===== config.mk =====
export PLATFORM = asap7
export DESIGN_NAME = apb_ral_apb_arbiter
export DESIGN_NICKNAME = d
export VERILOG_FILES = /design/src/rtl/apb_ral_apb_arbiter.sv
export SDC_FILE = /design/constraint.sdc
export NUM_CORES = 1
export LEC_CHECK = 0
export BUFFER_PORTS_ARGS = -buffer_cell BUFx2_ASAP7_75t_R
export CAP_MARGIN = 20
export CORE_MARGIN = 0.5
export CORE_UTILIZATION = 42
export CORNER = TC
export DETAILED_ROUTE_END_ITERATION = 10
export MAX_ROUTING_LAYER = M5
export PLACE_DENSITY = 0.68
export REMOVE_ABC_BUFFERS = 1
export SLEW_MARGIN = 30
export SYNTH_ARGS = -nofsm -noshare
export SYNTH_HDL_FRONTEND = slang
export SYNTH_SLANG_ARGS = --single-unit
export TNS_END_PERCENT = 100

===== constraint.sdc =====
# times in ps, capacitances in fF
create_clock -name pclk -period 289 [get_ports pclk]
set_input_delay 28.9 -clock pclk [delete_from_list [all_inputs] [get_ports pclk]]
set_output_delay 28.9 -clock pclk [all_outputs]
set_load 5 [all_outputs]

===== src/rtl/apb_ral_apb_arbiter.sv =====
// apb_ral_apb_arbiter: round-robin arbiter sharing one APB slave
// between NUM_REQ valid/ready requesters, with wait-state timeout.
module apb_ral_apb_arbiter #(
   parameter int              NUM_REQ  = 2,
   parameter int              AW       = 16,
   parameter int              DW       = 32,
   parameter int              TIMEOUT  = 16,
   parameter logic [DW-1:0]   ERR_DATA = DW'(32'h0BADCAFE)
) (
   input  logic                  pclk,
   input  logic                  preset,
   input  logic [NUM_REQ-1:0]    req_valid,
   input  logic [NUM_REQ-1:0]    req_write,
   input  logic [NUM_REQ*AW-1:0] req_addr,
   input  logic [NUM_REQ*DW-1:0] req_wdata,
   output logic [NUM_REQ-1:0]    req_ready,
   output logic [NUM_REQ-1:0]    rsp_valid,
   output logic [DW-1:0]         rsp_rdata,
   output logic                  rsp_err,
   output logic                  psel,
   output logic                  penable,
   output logic                  pwrite,
   output logic [AW-1:0]         paddr,
   output logic [DW-1:0]         pwdata,
   input  logic [DW-1:0]         prdata,
   input  logic                  pready,
   input  logic                  pslverr
);

   localparam int IW = (NUM_REQ > 1) ? $clog2(NUM_REQ) : 1;
   localparam int JW = IW + 1;
   localparam logic [JW-1:0] NR = JW'(NUM_REQ);
   localparam logic [IW-1:0] LAST_RST = IW'(NUM_REQ - 1);
   localparam int CW = (TIMEOUT > 1) ? $clog2(TIMEOUT) : 1;
   localparam logic [CW-1:0] CNT_LAST =
      CW'((TIMEOUT > 0) ? TIMEOUT - 1 : 0);
   localparam bit TO_EN = (TIMEOUT != 0);

   typedef enum logic [1:0] {
      IDLE,
      SETUP,
      ACCESS,
      RESP
   } state_t;

   state_t               r_state;
   state_t               w_state_nxt;
   logic [IW-1:0]        r_last;
   logic [IW-1:0]        r_gnt;
   logic [CW-1:0]        r_cnt;
   logic [CW-1:0]        w_cnt_nxt;
   logic                 r_psel;
   logic                 r_penable;
   logic                 r_pwrite;
   logic [AW-1:0]        r_paddr;
   logic [DW-1:0]        r_pwdata;
   logic [DW-1:0]        r_rdata;
   logic                 r_err;
   logic [NUM_REQ-1:0]   r_rsp_valid;
   logic                 w_psel_nxt;
   logic                 w_penable_nxt;
   logic [DW-1:0]        w_rdata_nxt;
   logic                 w_err_nxt;
   logic [NUM_REQ-1:0]   w_rsp_nxt;
   logic                 w_found;
   logic [IW-1:0]        w_gidx;
   logic [JW-1:0]        w_j;
   logic [AW-1:0]        w_gaddr;
   logic [DW-1:0]        w_gwdata;
   logic                 w_gwrite;
   logic                 w_aligned;
   logic                 w_accept;

   // round-robin search starting just after the last granted requester
   always_comb begin
      w_found = 1'b0;
      w_gidx  = '0;
      w_j     = '0;
      for (int k = 1; k <= NUM_REQ; k++) begin
         w_j = {1'b0, r_last} + JW'(k);
         if (w_j >= NR) w_j = w_j - NR;
         if (!w_found && req_valid[w_j[IW-1:0]]) begin
            w_found = 1'b1;
            w_gidx  = w_j[IW-1:0];
         end
      end
   end

   assign w_gaddr   = req_addr[w_gidx*AW +: AW];
   assign w_gwdata  = req_wdata[w_gidx*DW +: DW];
   assign w_gwrite  = req_write[w_gidx];
   assign w_aligned = (w_gaddr[1:0] == 2'b00);
   assign w_accept  = (r_state == IDLE) && w_found;

   // accept strobe is the only combinational output
   always_comb begin
      req_ready = '0;
      if (w_accept) req_ready[w_gidx] = 1'b1;
   end

   // next-state and next registered outputs of the sequencer
   always_comb begin
      w_state_nxt   = r_state;
      w_psel_nxt    = 1'b0;
      w_penable_nxt = 1'b0;
      w_rsp_nxt     = '0;
      w_rdata_nxt   = r_rdata;
      w_err_nxt     = r_err;
      w_cnt_nxt     = r_cnt;
      unique case (r_state)
         IDLE: begin
            if (w_found) begin
               if (w_aligned) begin
                  w_state_nxt = SETUP;
                  w_psel_nxt  = 1'b1;
               end else begin
                  w_state_nxt       = RESP;
                  w_rsp_nxt[w_gidx] = 1'b1;
                  w_rdata_nxt       = ERR_DATA;
                  w_err_nxt         = 1'b1;
               end
            end
         end
         SETUP: begin
            w_state_nxt   = ACCESS;
            w_psel_nxt    = 1'b1;
            w_penable_nxt = 1'b1;
            w_cnt_nxt     = '0;
         end
         ACCESS: begin
            if (pready) begin
               w_state_nxt      = RESP;
               w_rsp_nxt[r_gnt] = 1'b1;
               w_rdata_nxt      = r_pwrite ? '0 : prdata;
               w_err_nxt        = pslverr;
            end else if (TO_EN && (r_cnt == CNT_LAST)) begin
               w_state_nxt      = RESP;
               w_rsp_nxt[r_gnt] = 1'b1;
               w_rdata_nxt      = ERR_DATA;
               w_err_nxt        = 1'b1;
            end else begin
               w_psel_nxt    = 1'b1;
               w_penable_nxt = 1'b1;
               w_cnt_nxt     = r_cnt + 1'b1;
            end
         end
         RESP: begin
            w_state_nxt = IDLE;
         end
         default: begin
            w_state_nxt = IDLE;
         end
      endcase
   end

   // state register and registered bus/response outputs
   always_ff @(posedge pclk) begin
      if (preset) begin
         r_state     <= IDLE;
         r_psel      <= 1'b0;
         r_penable   <= 1'b0;
         r_rsp_valid <= '0;
         r_rdata     <= '0;
         r_err       <= 1'b0;
         r_cnt       <= '0;
      end else begin
         r_state     <= w_state_nxt;
         r_psel      <= w_psel_nxt;
         r_penable   <= w_penable_nxt;
         r_rsp_valid <= w_rsp_nxt;
         r_rdata     <= w_rdata_nxt;
         r_err       <= w_err_nxt;
         r_cnt       <= w_cnt_nxt;
      end
   end

   // command latch; APB fields only move when a transfer will run
   always_ff @(posedge pclk) begin
      if (preset) begin
         r_last   <= LAST_RST;
         r_gnt    <= '0;
         r_pwrite <= 1'b0;
         r_paddr  <= '0;
         r_pwdata <= '0;
      end else if (w_accept) begin
         r_last <= w_gidx;
         r_gnt  <= w_gidx;
         if (w_aligned) begin
            r_pwrite <= w_gwrite;
            r_paddr  <= w_gaddr;
            r_pwdata <= w_gwdata;
         end
      end
   end

   assign psel      = r_psel;
   assign penable   = r_penable;
   assign pwrite    = r_pwrite;
   assign paddr     = r_paddr;
   assign pwdata    = r_pwdata;
   assign rsp_valid = r_rsp_valid;
   assign rsp_rdata = r_rdata;
   assign rsp_err   = r_err;

endmodule


# [After elaboration in Yosys (flattened, before gate mapping)]
# Cells that the tools add are included.
[word_totals] ff_bits=94 latch_bits=0 ram_bits=0 rom_bits=0 input_bits=136 out_inout_bits=88 wordCells=96 mem_count=0
[op_classes] add_sub_neg=5 multipliers=0 div_mod_pow=0 magnitude_cmp=8 eq_ne=9 shift=2 mux=47 bitwise_logic=0 reduce_logical=13
[ops] cell="32-bit 2-to-1 mux" n=5
[ops] cell="32-bit case mux with 2 select lines" n=1
[ops] cell="64-bit by 7-bit variable part select with 32-bit output" n=1
[ops] cell="32-bit by 6-bit variable part select with 16-bit output" n=1
[ops] cell="1-bit 2-to-1 mux" n=22
[ops] cell="2-bit 2-to-1 mux" n=9
[ops] cell="1-bit by 2-bit less-than comparator with 1-bit output (second input constant)" n=4
[ops] cell="4-bit 2-to-1 mux" n=2
[ops] cell="2-bit inequality test (second input constant)" n=4
[ops] cell="2-bit case mux with 4 select lines" n=1
[ops] cell="4-bit case mux with 2 select lines" n=1
[ops] cell="4-bit by 1-bit adder with 4-bit output (second input constant)" n=1
[ops] cell="2-bit equality test (second input constant)" n=2
[ops] cell="4-bit equality test (second input constant)" n=1
[ops] cell="2-bit greater-or-equal comparator (second input constant)" n=2
[ops] cell="1-bit logical AND" n=4
[ops] cell="2-bit zero test" n=2
[ops] cell="1-bit case mux with 2 select lines" n=2
[ops] cell="2-bit case mux with 2 select lines" n=1
[ops] cell="2-bit AND reduction" n=2
[ops] cell="4-bit AND reduction" n=1
[ops] cell="2-bit nonzero test" n=2
[ops] cell="3-bit inequality test (second input constant)" n=1
[ops] cell="1-bit case mux with 3 select lines" n=1
[ops] cell="other kinds (8)" n=11

# [Depth between registers and ports, before layout]
# Gate-level depths: netlist of run 1.
[logic_depth] word_depth=16 mapped_depth=8 mapped_depth_nobuf=5

# [Worst setup path after synthesis of run 1]
# Ideal clock, no wire load.
[synth_path] path_kind="reg-to-reg" from="register r_state[1]" to="register r_paddr[15], in the netlist paddr[15]" t_arrival_ps=237.4 setup_slack_ps=31.0 path_stages_with_launch=6 path_buffers=1 synth_period_minus_slack_ps=258.0 cell_sequence="DFFHQNx1 > INVx1 > OR4x2 > AO21x2 > BUFx6f > AOI221x1"
[synth_between] elab_chain_len=3
[synth_rtl] item="from (decl)" line_no="46" source="state_t r_state;"
[synth_rtl] item="from (signal assigned)" line_no="167" source="r_state <= w_state_nxt;"
[synth_rtl] item="2-bit zero test" line_no="93" source="assign w_accept = (r_state == IDLE) && w_found;"
[synth_rtl] item="1-bit logical AND" line_no="93"
[synth_rtl] item="2-bit AND reduction (no line)"
[synth_rtl] item="to (signal assigned)" line_no="190" source="r_paddr <= w_gaddr;"
[synth_rtl] item="to (decl)" line_no="55" source="logic [AW-1:0] r_paddr;"
# Every way passes these cells.
# A chain may end at the register's enable or synchronous reset.

# [Worst setup path in the final report of run 1]
[layout_path] from="register r_last" to="register r_pwdata[8], in the netlist pwdata[8]"
[layout_between] elab_chain_len=12 word_cells_on_any_way=23 cone_classes="add/sub (4); order compare (2); shift (2); mux (10); reduce/logical (5)"
[layout_rtl] item="from (decl)" line_no="48" source="logic [IW-1:0] r_last;"
[layout_rtl] item="from (signal assigned)" line_no="186" source="r_last <= w_gidx;"
[layout_rtl] item="1-bit by 1-bit adder with 2-bit output" line_no="80" source="w_j = {1'b0, r_last} + JW'(k);"
[layout_rtl] item="2-bit greater-or-equal comparator / 1-bit subtractor (equally long branches)" line_no="81" source="if (w_j >= NR) w_j = w_j - NR;"
[layout_rtl] item="1-bit 2-to-1 mux" line_no="81"
[layout_rtl] item="1-bit 2-to-1 mux (not written as such) (2 in a row)" line_no="82" source="if (!w_found && req_valid[w_j[IW-1:0]]) begin"
[layout_rtl] item="1-bit 2-to-1 mux" line_no="82"
[layout_rtl] item="1-bit zero test" line_no="82"
[layout_rtl] item="1-bit logical AND" line_no="82"
[layout_rtl] item="1-bit 2-to-1 mux" line_no="82"
[layout_rtl] item="32-bit by 6-bit variable part select with 16-bit output" line_no="89" source="assign w_gaddr = req_addr[w_gidx*AW +: AW];"
[layout_rtl] item="2-bit zero test" line_no="92" source="assign w_aligned = (w_gaddr[1:0] == 2'b00);"
[layout_rtl] item="2-bit AND reduction (no line)"
[layout_rtl] item="to (signal assigned)" line_no="191" source="r_pwdata <= w_gwdata;"
[layout_rtl] item="to (decl)" line_no="56" source="logic [DW-1:0] r_pwdata;"
# Several ways; a longest one is shown, not always the timed one. The select of a mux whose other input is x is not followed.

==> flow_summary.json, run 1 <==
{
  "outcome": "complete, no violations",
  "ys_types": 31,
  "fin_setup_tns_ps": 0,
  "path_cells": "OAI21x1 > BUFx3 > OR4x2 > AO21x2 > BUFx6f > AOI221x1",
  "preCtsSetupSlack_ps": 17.80,
  "fp.dieH_microns": 13.78,
  "cts_root_buf": "BUFx4",
  "final_core_util_pct": 58.56,
  "grt_util_all_layers_pct": 13.40,
  "path_class": "reg -> reg",
  "synth.area.top_cells": "DFFHQNx1, AOI221x1, AOI21x1",
  "clock_path_buffers": 2,
  "start_util_pct": 42.45,
  "multi_input_area_sq_um": 32.57,
  "tritoncts": "built",
  "layout_setup_ws_ps": 2.059,
  "viasPerCell": 6.593,
  "worstPathMaxFanout": 34,
  "drtPass1Iterations": 3,
  "netlist_area_sq_um": 68.64,
  "diodes": 0,
  "synth.most_common_cell": "INVx1",
  "cpPeakStageDelay_ps": 65,
  "dieArea_sq_um": 190.0,
  "first_global_vias": 5613,
  "hold_path.class": "in -> reg",
  "vias": 5874,
  "slowest_stage": "DFFHQNx1",
  "slew_viol_final": 0,
  "powerDensity_nw_per_um2": 11220,
  "yosys.area.top_type": "DFFHQNx1",
  "cts.sinks": 94,
  "overflow": 0,
  "post-route-min-period_ps": 286.9,
  "slew_headroom_pct": 63.15,
  "coreArea_sq_um": 161.7,
  "vdd_drop_max_mv": 3.805,
  "num_rows": 47,
  "synthArstFlopShare_pct": 0,
  "worst_slew_pin_slew_ps": 117.9,
  "syn2layout_area_growth_pct": 37.98,
  "cts.htree.levels": 3,
  "cap_violations": 0,
  "routed_wl_mm": 1.639,
  "dr.first_iter.drc_count": 118,
  "setup_violations": 0,
  "p_leak_uw": 0.07637,
  "synth_top_cell_area_share_pct": 39.93,
  "nNetsFinal": 928,
  "grt_start_max_net_pins": 49,
  "clkLatencyLatePin_ps": 65,
  "netlist_top_cells_count": "INVx1, DFFHQNx1, AOI221x1",
  "drive_gt1_share_pct": 47.68,
  "min_period_over_period_pct": 99.29,
  "io-pin-count": 224,
  "fmax_mhz": 3485,
  "arrival_ps": 337,
  "required_ps": 339,
  "end_kind": "register",
  "numCtsBuffers": 9,
  "fp.dieW_microns": 13.78,
  "wl_m3_microns": 728,
  "wl_m4_microns": 202,
  "clk_pin_slew_ps": 29,
  "seq_area_frac_synth_pct": 39.93,
  "synth-warning-count": 1,
  "critPathLaunchType": "register",
  "synth_ff_type": "DFFHQNx1",
  "ant_nets": 0,
  "avgSynthCellArea_sq_um": 0.1412,
  "dp_hpwl_mm": 1.123,
  "timing.final.hold_violations": 0,
  "wire_per_inst_microns": 1.840,
  "fin_skew_ps": 4.872,
  "register_area_sq_um": 27.41,
  "drc": 0,
  "place.gp.congestion": 0.6263,
  "n_fill_cell": 757,
  "total_power_uw": 1063,
  "grt_first_pass_wirelength_mm": 2.612,
  "ys_ff_latch": 94,
  "syn_inst": 486,
  "wl_m2_microns": 654,
  "portBuffers": 223
}
per-stage QoR:
step / std cells / instance area (sq um) / hold slack, ps
2_1_floorplan: 443 / 64.27 / 27.01
3_3_place_gp: 777 / 85.10 / 52.96
3_5_place_dp: 777 / 85.10 / 52.67
4_1_cts: 887 / 94.29 / 2.174
5_1_grt: 891 / 94.71 / 0.5929
6_report: 891 / 94.71 / 3.627
per-layer routing:
metal	share of wire (%)	vias to the layer above	global-route usage (%)
M1	-	2313	-
M2	40	3065	24.95
M3	44	412	18.57
M4	12	84	4.108
M5	3.2	0	3.134
M6	0	0	-
M7	0	-	-
repair_timing:
| item | in CTS | in global routing |
|---|---|---|
| setup buffers | 1 | 3 |
| hold buffers | 93 | 0 |
| pin swaps | 1 | 2 |
| resized for setup | 5 | 1 |
| hold endpoints to repair | 80 | 0 |
| endpoints found under the setup margin | 2 | 15 |
| gates cloned | 0 | 1 |
power by group:
group | leakage [uW] | switching, uW | internal, uW
Clock | 0.00289 | 137 | 128
Combinational | 0.0525 | 198 | 143
Sequential | 0.0210 | 23.0 | 434
flip-flops by register name, indices dropped and copies added (netlist names), 2 cells and up:
| register | flops |
|---|---|
| rsp_valid | 2 |
| r_state | 2 |
| r_cnt | 4 |
| rsp_rdata | 32 |
| pwdata | 32 |
| paddr | 16 |
path summary, 6_finish.rpt:
check        startpoint  slack [ps]  cells after the start       endpoint
max              r_last           2                      6      pwdata[8]
min          prdata[18]           4                      4  rsp_rdata[18]
max reg2reg      r_last           2                      6      pwdata[8]
min reg2reg    r_cnt[3]          58                      1       r_cnt[3]
kinds of logic after synthesis:
family	Yosys count	synth area share (%)
buf+inv	142	12.70
simple gates	56	7.859
xor+xnor	1	0.2336
compound gates	193	39.27
flops	94	39.93
layout by cell type, fill, tap and decap left out, types with 3 or more instances in the layout:
cell type / instances
BUFx2: 315
INVx1: 98
DFFHQNx1: 94
AOI221x1: 68
AO21x1: 50
AOI21x1: 50
NAND2x1: 20
BUFx3: 16
AO32x1: 14
BUFx4: 10
AND3x1: 8
NOR2x1: 7
OA21x2: 6
AND2x2: 5
BUFx6f: 4
OR2x2: 3
OR4x1: 3
BUFx10: 3
worst max-delay path, delay by kind of cell (launching register included):
kind	cells	cell delay, ps
AOI/OAI and AO/OA	3	77
DFF	1	65
and+or+nand+nor	1	59
buffers and inverters	2	51
area by class of cell:
cell class | instances | area share, %
clock buffer | 12 | 1.863
sequential | 94 | 28.94
clock inverter | 4 | 0.4156
multi-input combinational | 250 | 34.39
timing repair buffer | 338 | 26.91
inverter | 99 | 4.587
tap | 94 | 2.894
Power figures use the tool's default switching activity.
==> run 2: changes to the inputs <==
--- a/config.mk
+++ b/config.mk
@@ -12,7 +12,7 @@
 export CORNER = TC
 export DETAILED_ROUTE_END_ITERATION = 10
 export MAX_ROUTING_LAYER = M5
-export PLACE_DENSITY = 0.68
+export PLACE_DENSITY = 0.74
 export REMOVE_ABC_BUFFERS = 1
 export SLEW_MARGIN = 30
 export SYNTH_ARGS = -nofsm -noshare
==> run 2 against run 1 <==
  * Sequential share of layout area fell by 0.46 points
  * Worst hold slack gained 0.12 ps
  * Via count down 0.85%
  * Critical path type unchanged
  * Sequential power hardly changed
  * Largest power group unchanged
  * Flip-flop and latch count is the same
  * Final cell count increased by 1.1%
  * Non-clock buffer count up 10
  * Critical path depth did not move
  * Largest cell class unchanged
==> flow_summary.json, run 2 (synthesis gave the netlist of run 1 again) <==
{
  "grt_util_all_layers_pct": 13.84,
  "path_delay_family": "compound AO/OA/AOI/OAI gates",
  "num_rows": 47,
  "slew_headroom_pct": 61.64,
  "start_util_pct": 42.45,
  "drive_gt1_share_pct": 48.45,
  "seqPwrFrac_pct": 42.2,
  "wl_m4_microns": 213,
  "outcome": "complete, no violations",
  "syn2layout_area_growth_pct": 40.23,
  "fp.dieH_microns": 13.78,
  "routed_wl_mm": 1.653,
  "coreArea_sq_um": 161.7,
  "slowest_stage": "DFFHQNx1",
  "fin_skew_ps": 4.636,
  "finalNonFillerCells": 901,
  "swShare_pct": 32.48,
  "timing.final.hold_violations": 0,
  "slew_viol_final": 0,
  "p_clk_share_pct": 25.5,
  "comb_power_share_pct": 32.3,
  "dieArea_sq_um": 190.0,
  "wire_per_inst_microns": 1.835,
  "preCtsSetupSlack_ps": 21.27,
  "arrival_ps": 329,
  "wl_m3_microns": 728,
  "final_cell_mix": "BUFx2, INVx1, DFFHQNx1",
  "tritoncts": "built",
  "cap_violations": 0,
  "fin_setup_tns_ps": 0,
  "grt_first_pass_wirelength_mm": 2.677,
  "clk_pin_slew_ps": 29,
  "io-pin-count": 224,
  "drtPass1Iterations": 4,
  "place.gp.congestion": 0.6440,
  "p_leak_uw": 0.07923,
  "path_buf_inv": 2,
  "clkLatencyLatePin_ps": 64,
  "grt_start_max_net_pins": 49,
  "required_ps": 338,
  "vdd_drop_max_mv": 3.656,
  "setup_violations": 0,
  "layout_commonest_cell": "BUFx2",
  "powerDensity_nw_per_um2": 11280,
  "rsz0062_at_grt": "true",
  "vias": 5824,
  "cpPeakStageDelay_ps": 68,
  "cts.sinks": 94,
  "dr.first_iter.drc_count": 81,
  "portBuffers": 223,
  "worst_slew_pin_slew_ps": 122.8,
  "hold_path.class": "in -> reg",
  "dp_hpwl_mm": 1.147,
  "viasPerCell": 6.464,
  "cts_root_buf": "BUFx4",
  "clock_path_buffers": 2,
  "path_cells": "OAI21x1 > BUFx3 > OR4x2 > AO21x2 > BUFx6f > AOI221x1",
  "wl_m2_microns": 657,
  "worstPathMaxFanout": 15,
  "path_class": "reg -> reg",
  "p_int_uw": 732.8,
  "layout_setup_ws_ps": 8.726,
  "min_period_over_period_pct": 96.98,
  "critPathLaunchType": "register",
  "first_global_vias": 5713,
  "drc": 0,
  "dp_cells": 779,
  "cts.htree.levels": 3,
  "diodes": 0,
  "nNetsFinal": 938,
  "overflow": 0,
  "post-route-min-period_ps": 280.3,
  "numCtsBuffers": 9,
  "power_switching_uw": 352.5,
  "fp.dieW_microns": 13.78,
  "maxUsedRoutingLayer": "M5",
  "end_kind": "register",
  "fmax_mhz": 3568,
  "ant_nets": 0
}
-- run 2: power groups by stage --
stage / combinational [uW] / sequential, uW / clock (uW)
finish: 351 / 458 / 277
global route: 366 / 460 / 289
CTS: 342 / 458 / 280
detailed placement: 317 / 474 / 0
global placement: 313 / 474 / 0
floorplan: 206 / 474 / 0
-- run 2: layout make-up --
type,instances,area [sq um]
tap,94,2.741
sequential,94,27.41
fill,717,65.46
timing repair buffer,348,26.81
multi-input combinational,250,32.63
inverter,99,4.345
clock buffer,14,2.143
clock inverter,2,0.1750
-- run 2: routing by layer --
layer  global-route usage (%)  up-vias
M7                          -        -
M5                      3.263        0
M3                      19.48      436
M4                      4.129       79
M6                          -        0
M1                          -     2332
M2                      25.48     2977
-- run 2: stage by stage --
step	hold slack, ps	utilization (%)	total power, uW	instance area, sq um
final	3.746	59.52	1085	96.26
after global routing	0.08802	59.52	1116	96.26
after CTS	1.756	58.73	1081	94.97
after detailed placement	53.06	52.80	790.9	85.40
after global placement	52.90	52.80	787.3	85.40
after floorplan	27.01	-	679.9	64.27
-- run 2: worst reg2reg max path, stage by stage, from the launching register on --
cell and delay [ps]:
DFFHQNx1 68, OAI21x1 18, BUFx3 23, OR4x2 57
AO21x2 42, BUFx6f 32, AOI221x1 23
-- run 2: worst paths after layout --
| kind | start | end | slack, ps | depth (start not counted) |
|---|---|---|---|---|
| min reg2reg | r_cnt[3] | r_cnt[3] | 57 | 1 |
| min | preset | psel | 4 | 2 |
| max reg2reg | r_last | paddr[5] | 9 | 6 |
| max | r_last | paddr[5] | 9 | 6 |
-- run 2: timing repair --
action / 4_1_cts / 5_1_grt
gates resized for setup: 5 / 8
pin swaps: 1 / 11
cloned: 1 / 1
hold buffers: 93 / 0
setup buffers: 2 / 9
hold endpoints to repair: 80 / 0
setup endpoints to repair: 2 / 35
